File: src/rtl/div_unit.sv
// Signed 32-bit restoring divider with MIPS DIV semantics.
// One quotient bit per cycle; HI gets the remainder, LO the quotient.
module div_unit (
  input  logic        clk,
  input  logic        reset,
  input  logic        div_start,
  input  logic [31:0] a,
  input  logic [31:0] b,
  output logic [31:0] hi,
  output logic [31:0] lo,
  output logic        div_end,
  output logic        div_zero,
  output logic        busy
);

  typedef enum logic [1:0] {
    S_IDLE,
    S_CALC,
    S_FIX,
    S_ZERO
  } state_t;

  state_t      r_state;
  logic [31:0] r_dvd;
  logic [31:0] r_dsr;
  logic [31:0] r_rem;
  logic [5:0]  r_cnt;
  logic        r_neg_q;
  logic        r_neg_r;

  logic [31:0] w_abs_a;
  logic [31:0] w_abs_b;
  logic [32:0] w_shift;
  logic [32:0] w_diff;
  logic        w_ge;

  assign w_abs_a = a[31] ? (~a + 32'd1) : a;
  assign w_abs_b = b[31] ? (~b + 32'd1) : b;

  // rem < divisor <= 2^31, so the shifted value fits and bit 32 is the sign
  assign w_shift = {r_rem, r_dvd[31]};
  assign w_diff  = w_shift - {1'b0, r_dsr};
  assign w_ge    = ~w_diff[32];

  always_ff @(posedge clk or posedge reset) begin
    if (reset) begin
      r_state  <= S_IDLE;
      r_dvd    <= '0;
      r_dsr    <= '0;
      r_rem    <= '0;
      r_cnt    <= '0;
      r_neg_q  <= 1'b0;
      r_neg_r  <= 1'b0;
      hi       <= '0;
      lo       <= '0;
      div_end  <= 1'b0;
      div_zero <= 1'b0;
      busy     <= 1'b0;
    end else begin
      div_end  <= 1'b0;
      div_zero <= 1'b0;
      unique case (r_state)
        S_IDLE: begin
          if (div_start) begin
            busy <= 1'b1;
            if (b == 32'd0) begin
              r_state <= S_ZERO;
            end else begin
              r_dvd   <= w_abs_a;
              r_dsr   <= w_abs_b;
              r_rem   <= '0;
              r_neg_q <= a[31] ^ b[31];
              r_neg_r <= a[31];
              r_cnt   <= '0;
              r_state <= S_CALC;
            end
          end
        end
        S_CALC: begin
          r_rem <= w_ge ? w_diff[31:0] : w_shift[31:0];
          r_dvd <= {r_dvd[30:0], w_ge};
          r_cnt <= r_cnt + 6'd1;
          if (r_cnt == 6'd31)
            r_state <= S_FIX;
        end
        S_FIX: begin
          lo      <= r_neg_q ? (~r_dvd + 32'd1) : r_dvd;
          hi      <= r_neg_r ? (~r_rem + 32'd1) : r_rem;
          div_end <= 1'b1;
          busy    <= 1'b0;
          r_state <= S_IDLE;
        end
        S_ZERO: begin
          div_end  <= 1'b1;
          div_zero <= 1'b1;
          busy     <= 1'b0;
          r_state  <= S_IDLE;
        end
        default: r_state <= S_IDLE;
      endcase
    end
  end

endmodule

File: config.mk
export PLATFORM = asap7
export DESIGN_NAME = div_unit
export DESIGN_NICKNAME = d
export VERILOG_FILES = /design/src/rtl/div_unit.sv
export SDC_FILE = /design/constraint.sdc
export NUM_CORES = 1
export LEC_CHECK = 0
export BUFFER_PORTS_ARGS = -buffer_cell BUFx2_ASAP7_75t_R
export CAP_MARGIN = 25
export CORE_UTILIZATION = 29
export CORNER = BC
export CTS_CLUSTER_DIAMETER = 15
export DETAILED_ROUTE_END_ITERATION = 6
export GPL_ROUTABILITY_DRIVEN = 0
export PLACE_DENSITY = 0.47
export SLEW_MARGIN = 10
export SYNTH_ARGS = -nofsm -noshare
export SYNTH_HDL_FRONTEND = slang
export SYNTH_SLANG_ARGS = --single-unit
File: constraint.sdc
# times in ps, capacitances in fF
create_clock -name clk -period 1060 [get_ports clk]
set_clock_uncertainty 20 [all_clocks]
set_input_delay 106 -clock clk [delete_from_list [all_inputs] [get_ports clk]]
set_output_delay 106 -clock clk [all_outputs]
set_load 1 [all_outputs]
==> impl_metrics.yaml, run 1 <==
yosys:
  synth_common_cells: "DFFASRHQNx1, AO21x1, INVx1"
  yosysMostFrequentCell: "DFFASRHQNx1"
  netlist.area_leader.share: 0.348
  synth-simple-area-share: 0.184
  synthCells: 1409
  syn-cell-area_sq_um: 188
  yosysSeqAreaShare: 0.348
  synthTopCellsByArea: "DFFASRHQNx1, XNOR2x2, AO21x1"
  synthAdderAreaFrac: 0.0136
  synth_compound_gate_area_share: 0.240
  yosys.area_share.xor_xnor: 0.143
  synth_cell_types: 36
  yosysWarnings: 1
  synth-main-ff-cell: "DFFASRHQNx1"
  ys_seq_elements: 173
  syn_area_per_cell_sq_um: 0.134
  yosys.area.top_type: "DFFASRHQNx1"
  async_flop_share: 1.00
  synth_comb_area_leader: "compound AO/OA/AOI/OAI gates"
layout:
  fin_util: 0.333
  final_nets: 1716
  n_fill_cell: 3235
  synthToLayoutAreaGrowth_pct: 14.3
  drive_above_1_share: 0.368
  instances_no_fill: 1897
  diodes: 0
critical_path:
  cp-start-kind: "primary input"
  crit_required_ps: 1081
  worst-path-max-fanout: 54
  worstPathArrival_ps: 572
  endpoint_kind: "register"
  r2r_cells: 12
  critPathKind: "primary input to register"
job:
  maxCapViolations: 0
power_and_ir_drop:
  cellLeakagePower_uw: 0.124
  ir_drop_mv: 3.00
  finalPower_uw: 2050
  power.density_nw_per_um2: 9540
timing:
  grt_setup_unrepaired: "false"
  tightestPinTransition_ps: 209
  finalCritPeriodShare: 0.520
  fin_setup_tns_ps: 0
  fin_crit_ps: 551
  fmax_ghz: 1.82
  setup_viol: 0
  hold_ws_ps: 20.9
  final_max_slew_viol_count: 0
  hold_viol_final: 0
  relSlewSlack: 0.348
global_routing:
  gr-total-overflow: 0
  grtUsagem3: 0.131
  grt_max_degree: 129
  grt_pass1_wl_mm: 7.07
  grt_pass1_vias: 12300
  grtUsagem2: 0.199
  busiest_layer: "M2"
  m4_usage: 0.0189
  grtUsageTotal: 0.0747
die:
  dieArea_sq_um: 755
  die_y_um: 27.5
  rows: 94
  initial_core_util: 0.292
  io_pins: 134
  core_area_sq_um: 646
  die_w_um: 27.5
detailed_routing:
  drc: 0
  dr.pass1.iters: 4
  ant_nets: 0
  routed_wl_mm: 4.66
  drtIter0Drc: 307
  vias: 13700
  avgViaCountPerCell: 7.22
  wire_per_inst_um: 2.46
cts:
  clock_sinks: 173
  cts_root_buf: "BUFx8"
  cts_buffers: 17
  clk_pin_slew_ps: 11
  htree_levels: 4
  cts_hold_buf: 0
  cts_setup_buffers: 0
  ctsResizeCount: 0
  cts_tree: "built"
  clock_latency_ps: 64
  cts_buffer_depth: 2
outcome:
  status: "finished clean"
worst_hold_path:
  min_path_type: "register to register"
  holdPathStages: 1
place:
  portBuffers: 133
  dpl.cell_count: 1863
  hpwl_mm: 3.45
-- where the power goes --
group	switching, uW	internal [uW]
sequential	161	353
combinational	542	706
clock	118	172
total	821	1230
-- placed cells by master, fill, tap and decap left out, types with 4 or more instances in the layout --
cell type,instances
OR4x1,17
OA21x2,78
AND5x1,8
AO32x1,37
AOI22x1,5
AND2x2,106
OR3x1,59
AND4x1,13
OAI21x1,44
OA211x2,40
BUFx12,4
XNOR2x2,116
XOR2x2,52
TIEHIx1,173
OR5x1,4
NOR2x1,20
INVx5,4
NAND2x1,87
OR2x2,19
AND3x1,49
DFFASRHQNx1,173
BUFx2,134
AO22x1,6
AO221x1,14
BUFx16f,19
MAJx2,18
AO21x1,170
INVx1,135
AOI21x1,32
-- stage by stage --
stage	worst slack (ps)	area [sq um]
final	509	215
after floorplan	608	196
after detailed placement	462	207
after global placement	467	205
after global routing	498	215
after CTS	523	215
-- path summary, 6_finish.rpt --
path / from / to / slack [ps]
min in group asynchronous: reset / hi[21]$_DFFE_PP0P_ / 37
max reg2reg: r_rem[0]$_DFFE_PP0P_ / r_rem[18]$_DFFE_PP0P_ / 568
max in group asynchronous: reset / r_dsr[10]$_DFFE_PP0P_ / 804
min reg2reg: r_cnt[2]$_DFFE_PP0P_ / r_cnt[2]$_DFFE_PP0P_ / 21
min: r_cnt[2]$_DFFE_PP0P_ / r_cnt[2]$_DFFE_PP0P_ / 21
max: b[3] / r_dvd[26]$_DFFE_PP0P_ / 509
-- cells by family after synthesis --
family | count (synthesis)
and+or+nand+nor | 385
other | 1
DFF | 173
AOI/OAI and AO/OA | 431
xor gates and xnor gates | 168
adders and majority gates | 19
buffers and inverters | 232
-- per-layer routing --
metal	share of wire	wire (um)
M2	0.48	2220
M3	0.43	2030
M4	0.065	301
M5	0.023	108
M6	0	0
M7	0	0
-- area by class of cell --
type | instances | area, sq um | share of cell area
clock buffer | 21 | 6.08 | 0.0283
clock inverter | 11 | 1.76 | 0.00820
inverter | 136 | 5.98 | 0.0278
multi-input combinational | 1003 | 109 | 0.508
sequential | 173 | 65.6 | 0.305
tap | 236 | 6.88 | 0.0320
tie | 173 | 7.57 | 0.0352
timing repair buffer | 144 | 12.0 | 0.0556
-- sequential cells by signal, summed over array words and instances, names as in the netlist --
name,count
busy,1
div_end,1
div_zero,1
hi,32
lo,32
r_cnt,6
r_dsr,32
r_dvd,32
r_neg_q,1
r_neg_r,1
r_rem,32
r_state,2
-- worst max-delay path: stages --
cell and delay, ps:
BUFx2 13, OR5x1 42, OR4x1 35, OR3x1 30, OR5x1 48, OR2x2 23, OR3x1 38, OA21x2 69
NAND2x2 99, OA21x2 37
No activity file was read; power rests on OpenSTA's default activity.
==> run 2: changes to the inputs <==
--- a/config.mk
+++ b/config.mk
@@ -5,6 +5,7 @@
 export SDC_FILE = /design/constraint.sdc
 export NUM_CORES = 1
 export LEC_CHECK = 0
+export ABC_AREA = 1
 export BUFFER_PORTS_ARGS = -buffer_cell BUFx2_ASAP7_75t_R
 export CAP_MARGIN = 25
 export CORE_UTILIZATION = 29
@@ -12,7 +13,7 @@
 export CTS_CLUSTER_DIAMETER = 15
 export DETAILED_ROUTE_END_ITERATION = 6
 export GPL_ROUTABILITY_DRIVEN = 0
-export PLACE_DENSITY = 0.47
+export PLACE_DENSITY = 0.48
 export SLEW_MARGIN = 10
 export SYNTH_ARGS = -nofsm -noshare
 export SYNTH_HDL_FRONTEND = slang
==> constraint.sdc (replaced) <==
# times in ps, capacitances in fF
create_clock -name clk -period 446 [get_ports clk]
set_clock_uncertainty 20 [all_clocks]
set_input_delay 44.6 -clock clk [delete_from_list [all_inputs] [get_ports clk]]
set_output_delay 44.6 -clock clk [all_outputs]
set_load 1 [all_outputs]
==> impl_metrics.yaml, run 2 <==
power_and_ir_drop:
  cellLeakagePower_uw: 0.138
  power.switching_uw: 2980
  p_comb_frac: 0.679
  swShare: 0.482
  p_int_uw: 3200
  seqPwrFrac: 0.210
  power.density_nw_per_um2: 24100
  ir_drop_mv: 6.20
  finalPower_uw: 6180
  clockPowerShare: 0.111
critical_path:
  r2r_setup_slack_ps: 68
  critPathKind: "register to register"
  crit_required_ps: 472
  endpoint_kind: "register"
  worstPathArrival_ps: 404
  cp-start-kind: "register"
  worst-path-max-fanout: 15
detailed_routing:
  ant_nets: 0
  drc: 0
  vias: 15800
  avgViaCountPerCell: 6.46
  routed_wl_mm: 5.44
  drtIter0Drc: 263
  dr.pass1.iters: 3
  wire_per_inst_um: 2.23
layout:
  final_cell_mix: "INVx1, NOR2x1, NAND2x1, BUFx2"
  final_nets: 2242
  diodes: 0
  fin_util: 0.337
  synthToLayoutAreaGrowth_pct: 15.4
  instances_no_fill: 2443
  final_common_cell: "INVx1"
  drive_above_1_share: 0.260
place:
  portBuffers: 133
  dpl.cell_count: 2344
  hpwl_mm: 4.36
yosys:
  yosysMostFrequentCell: "INVx1"
  synth_common_cells: "INVx1, NOR2x1, NAND2x1"
  synth-main-ff-cell: "DFFASRHQNx1"
  syn_area_per_cell_sq_um: 0.122
  syn-cell-area_sq_um: 222
  synth_cell_types: 38
  yosysWarnings: 1
  netlist.area_leader.share: 0.295
  yosysSeqAreaShare: 0.295
  synthTopCellsByArea: "DFFASRHQNx1, NOR2x1, NAND2x1"
  ys_seq_elements: 173
  synthCells: 1827
  async_flop_share: 1.00
  yosys.area.top_type: "DFFASRHQNx1"
timing:
  finalCritPeriodShare: 0.848
  setup_viol: 0
  final_max_slew_viol_count: 0
  grt_setup_unrepaired: "false"
  tightestPinTransition_ps: 158
  fin_setup_tns_ps: 0
  hold_viol_final: 0
  relSlewSlack: 0.507
  fmax_ghz: 2.64
  fin_crit_ps: 378
cts:
  cts_setup_buffers: 0
  cts_tree: "built"
  cts_root_buf: "BUFx8"
  cts_buffers: 17
  clk_pin_slew_ps: 13
  cts_buffer_depth: 2
  htree_levels: 4
  clock_latency_ps: 64
  clock_sinks: 173
die:
  core_area_sq_um: 761
  io_pins: 134
  die_y_um: 29.7
  die_w_um: 29.7
  dieArea_sq_um: 881
  rows: 102
  initial_core_util: 0.292
global_routing:
  grt_pass1_vias: 14900
  grtUsageTotal: 0.0756
  grt_max_degree: 70
  gr-total-overflow: 0
  grt_pass1_wl_mm: 8.37
job:
  maxCapViolations: 0
worst_hold_path:
  min_path_type: "primary input to register"
outcome:
  status: "finished clean"
==> run 2: cell count changes in the layout (fill, tap and decap cells not counted), sizes merged, moves of 61 or more <==
cell and delta:
AOI21 +62, BUF +85, INV +161, NAND2 +132, NOR2 +224, OAI21 +108, XNOR2 -76, XOR2 +61
==> run 2: cell type report <==
type | instances | area, sq um
tie cells | 173 | 7.57
repair buffers | 229 | 17.6
flip-flops and latches | 173 | 65.6
fillers | 3837 | 505
multi-input cells | 1283 | 137
clock inverters | 11 | 1.74
inverters | 297 | 13.2
well taps | 256 | 7.46
clock buffers | 21 | 5.92
==> run 2: worst paths after layout <==
path                                               to             startpoint  cells after the start
max in group asynchronous       r_dsr[11]$_DFFE_PP0P_                  reset                      5
worst max register to register  r_rem[27]$_DFFE_PP0P_  r_dvd[31]$_DFFE_PP0P_                     15
worst min-delay path            r_dvd[19]$_DFFE_PP0P_                  a[19]                      4
min in group asynchronous           lo[1]$_DFFE_PP0P_                  reset                      4
worst min register to register     lo[14]$_DFFE_PP0P_     lo[14]$_DFFE_PP0P_                      1
worst max-delay path            r_rem[27]$_DFFE_PP0P_  r_dvd[31]$_DFFE_PP0P_                     15
==> run 2: power by group through the flow <==
stage | logic (uW) | clock network, uW | registers [uW]
after floorplan | 3720 | 0 | 1220
after global placement | 4190 | 0 | 1310
after detailed placement | 4190 | 0 | 1310
after CTS | 4220 | 699 | 1300
after global routing | 4400 | 717 | 1330
final | 4190 | 687 | 1300
==> run 2: kinds of logic after synthesis <==
kind of cell               Yosys count  share of synthesized area
AOI/OAI and AO/OA                  460                      0.220
other                                1                   0.000197
and+or+nand+nor                    665                      0.285
buffers and inverters              370                     0.0867
adders and majority gates            5                    0.00328
xor gates and xnor gates           153                      0.111
DFF                                173                      0.295
==> run 2: through the flow <==
stage / worst slack, ps / area (sq um) / hold WS (ps)
2_1_floorplan: 55.7 / 230 / 16.9
3_3_place_gp: 75.8 / 244 / 20.3
3_5_place_dp: 70.4 / 244 / 20.4
4_1_cts: 64.2 / 257 / 0.0136
5_1_grt: 46.1 / 257 / 0.912
6_report: 67.6 / 257 / 4.59
==> run 2: layer usage <==
metal  routed length [um]  global-route usage  vias to the layer above
M1                      -                   -                     6265
M2                   2430               0.187                     8892
M3                   2600               0.148                      547
M4                    322              0.0209                       81
M5                     86              0.0136                        0
M6                      0                   0                        0
M7                      0                   0                        -
==> run 2: what timing repair did <==
item                                   in CTS  in global routing
resized for setup                           0                  0
hold buffers                               67                  0
endpoints found under the hold margin      92                  0
==> run 2: critical path, stage by stage (launching register included) <==
cell	delay [ps]
DFFASRHQNx1	58
INVx1	18
NOR2x1	14
INVx1	11
FAx1	26
INVx1	16
NAND3x1	18
AOI21x1	12
NAND2x1	11
AOI21x1	12
OAI21x1	21
NAND3x1	26
NAND2x1	37
BUFx6f	27
NOR2x1	15
OAI21x1	10
==> run 3: changes to the inputs <==
--- a/config.mk
+++ b/config.mk
@@ -5,7 +5,7 @@
 export SDC_FILE = /design/constraint.sdc
 export NUM_CORES = 1
 export LEC_CHECK = 0
-export ABC_AREA = 1
+export ABC_AREA = 0
 export BUFFER_PORTS_ARGS = -buffer_cell BUFx2_ASAP7_75t_R
 export CAP_MARGIN = 25
 export CORE_UTILIZATION = 29
@@ -13,7 +13,7 @@
 export CTS_CLUSTER_DIAMETER = 15
 export DETAILED_ROUTE_END_ITERATION = 6
 export GPL_ROUTABILITY_DRIVEN = 0
-export PLACE_DENSITY = 0.48
+export PLACE_DENSITY = 0.47
 export SLEW_MARGIN = 10
 export SYNTH_ARGS = -nofsm -noshare
 export SYNTH_HDL_FRONTEND = slang
==> constraint.sdc (replaced) <==
# times in ps, capacitances in fF
create_clock -name clk -period 380 [get_ports clk]
set_clock_uncertainty 20 [all_clocks]
set_input_delay 38 -clock clk [delete_from_list [all_inputs] [get_ports clk]]
set_output_delay 38 -clock clk [all_outputs]
set_load 1 [all_outputs]
==> impl_metrics.yaml, run 3 (synthesized netlist as in run 1, its figures left out) <==
layout:
  diodes: 0
  n_fill_cell: 3181
  drive_above_1_share: 0.425
  final_cell_area_sq_um: 228
  final_nets: 1880
  final_cell_mix: "BUFx2, DFFASRHQNx1, TIEHIx1, AO21x1, INVx1"
  final_common_cell: "BUFx2"
  synthToLayoutAreaGrowth_pct: 21.2
  fin_util: 0.353
cts:
  cts_buffers: 17
  clock_sinks: 173
  htree_levels: 4
  cts_buffer_depth: 2
  cts_tree: "built"
  clock_latency_ps: 67
  cts_root_buf: "BUFx8"
  clk_pin_slew_ps: 11
  cts_setup_buffers: 0
global_routing:
  grtUsageTotal: 0.0778
  gr-total-overflow: 0
  grt_pass1_wl_mm: 7.36
  grt_max_degree: 63
  grt_pass1_vias: 12900
critical_path:
  crit_required_ps: 404
  critPathSlowestCell: "DFFASRHQNx1"
  path_depth: 11
  cp-start-kind: "register"
  r2r_cells: 11
  critPathKind: "register to register"
  worst-path-max-fanout: 7
  cp_top_family: "simple AND/OR/NAND/NOR gates"
  cp_cell_sequence: "BUFx3 > AND5x1 > AND4x1 > AND5x1 > AND5x1 > AND3x1 > AND4x1 > AND3x1 > NOR2x1 > XNOR2x2 > AO21x1"
  crit_top_cell: "AND5x1"
  critPathBufInv: 1
  max_stage_delay_ps: 42
  worstPathArrival_ps: 393
  endpoint_kind: "register"
timing:
  grt_setup_unrepaired: "false"
  fmax_ghz: 2.71
  fin_setup_tns_ps: 0
  finalCritPeriodShare: 0.972
  setup_viol: 0
  tightestPinTransition_ps: 125
  final_max_slew_viol_count: 0
  fin_crit_ps: 369
  hold_viol_final: 0
  relSlewSlack: 0.610
power_and_ir_drop:
  finalPower_uw: 5860
  power.switching_uw: 2370
  p_int_uw: 3490
  cellLeakagePower_uw: 0.134
  seqPwrFrac: 0.230
  power.density_nw_per_um2: 25700
  p_comb_frac: 0.633
  ir_drop_mv: 7.83
  clockPowerShare: 0.137
  swShare: 0.404
die:
  die_w_um: 27.5
  dieArea_sq_um: 755
  io_pins: 134
  initial_core_util: 0.292
  core_area_sq_um: 646
  die_y_um: 27.5
  rows: 94
place:
  hpwl_mm: 3.73
  portBuffers: 133
  dpl_cell_area_sq_um: 212
detailed_routing:
  ant_nets: 0
  avgViaCountPerCell: 7.01
  vias: 14500
  routed_wl_mm: 4.87
  dr.pass1.iters: 6
  wire_per_inst_um: 2.36
  drtIter0Drc: 329
  drc: 0
job:
  maxCapViolations: 0
outcome:
  status: "finished clean"
worst_hold_path:
  min_path_type: "primary input to async pin"
## run 3: stage by stage
step | instances | hold slack [ps] | setup slack (ps)
finish | 2061 | 3.43 | 10.7
global route | 2061 | 0.800 | 1.94
CTS | 2057 | 0.115 | 7.48
detailed placement | 1925 | 21.3 | 4.64
global placement | 1925 | 20.6 | 7.40
floorplan | 1581 | 19.0 | 3.35
## run 3: worst min-delay path, delay by kind of cell
| kind | cells | cell delay [ps] |
|---|---|---|
| buf+inv | 5 | 63 |
## run 3: path summary, 6_finish.rpt
| check | from | endpoint | slack (ps) |
|---|---|---|---|
| max | r_rem[0]$_DFFE_PP0P_ | hi[31]$_DFFE_PP0P_ | 11 |
| min | reset | hi[22]$_DFFE_PP0P_ | 3 |
| max reg2reg | r_rem[0]$_DFFE_PP0P_ | hi[31]$_DFFE_PP0P_ | 11 |
| min reg2reg | r_cnt[2]$_DFFE_PP0P_ | r_cnt[2]$_DFFE_PP0P_ | 21 |
| max in group asynchronous | reset | hi[31]$_DFFE_PP0P_ | 241 |
| min in group clk | a[26] | r_dvd[26]$_DFFE_PP0P_ | 4 |
## run 3: what timing repair did
| action | 4_1_cts | 5_1_grt |
|---|---|---|
| hold endpoints to repair | 122 | 17 |
| hold buffers | 100 | 2 |
| gates resized for setup | 0 | 1 |
| setup endpoints to repair | 0 | 9 |
## run 3: power by group through the flow
stage                     Combinational [uW]  Clock, uW  Sequential (uW)
after floorplan                         3340          0             1230
after global placement                  3660          0             1360
after detailed placement                3670          0             1360
after CTS                               3710        815             1350
after global routing                    3880        837             1370
final                                   3710        801             1350
## run 3: area by class of cell
type	count	area, sq um	share of cell area
clock buffer	19	5.61	0.0246
multi-input combinational	1004	110	0.480
sequential	173	65.6	0.287
timing repair buffer	307	24.4	0.107
clock inverter	13	2.67	0.0117
inverter	136	5.98	0.0262
tap	236	6.88	0.0302
tie	173	7.57	0.0332
## run 3: metal layers
layer / global-route usage / wire (um) / vias up
M7: 0 / 0 / -
M6: 0 / 0 / 0
M5: 0.0182 / 108 / 0
M4: 0.0204 / 328 / 89
M3: 0.135 / 2120 / 638
M2: 0.210 / 2310 / 8275
M1: - / - / 5450
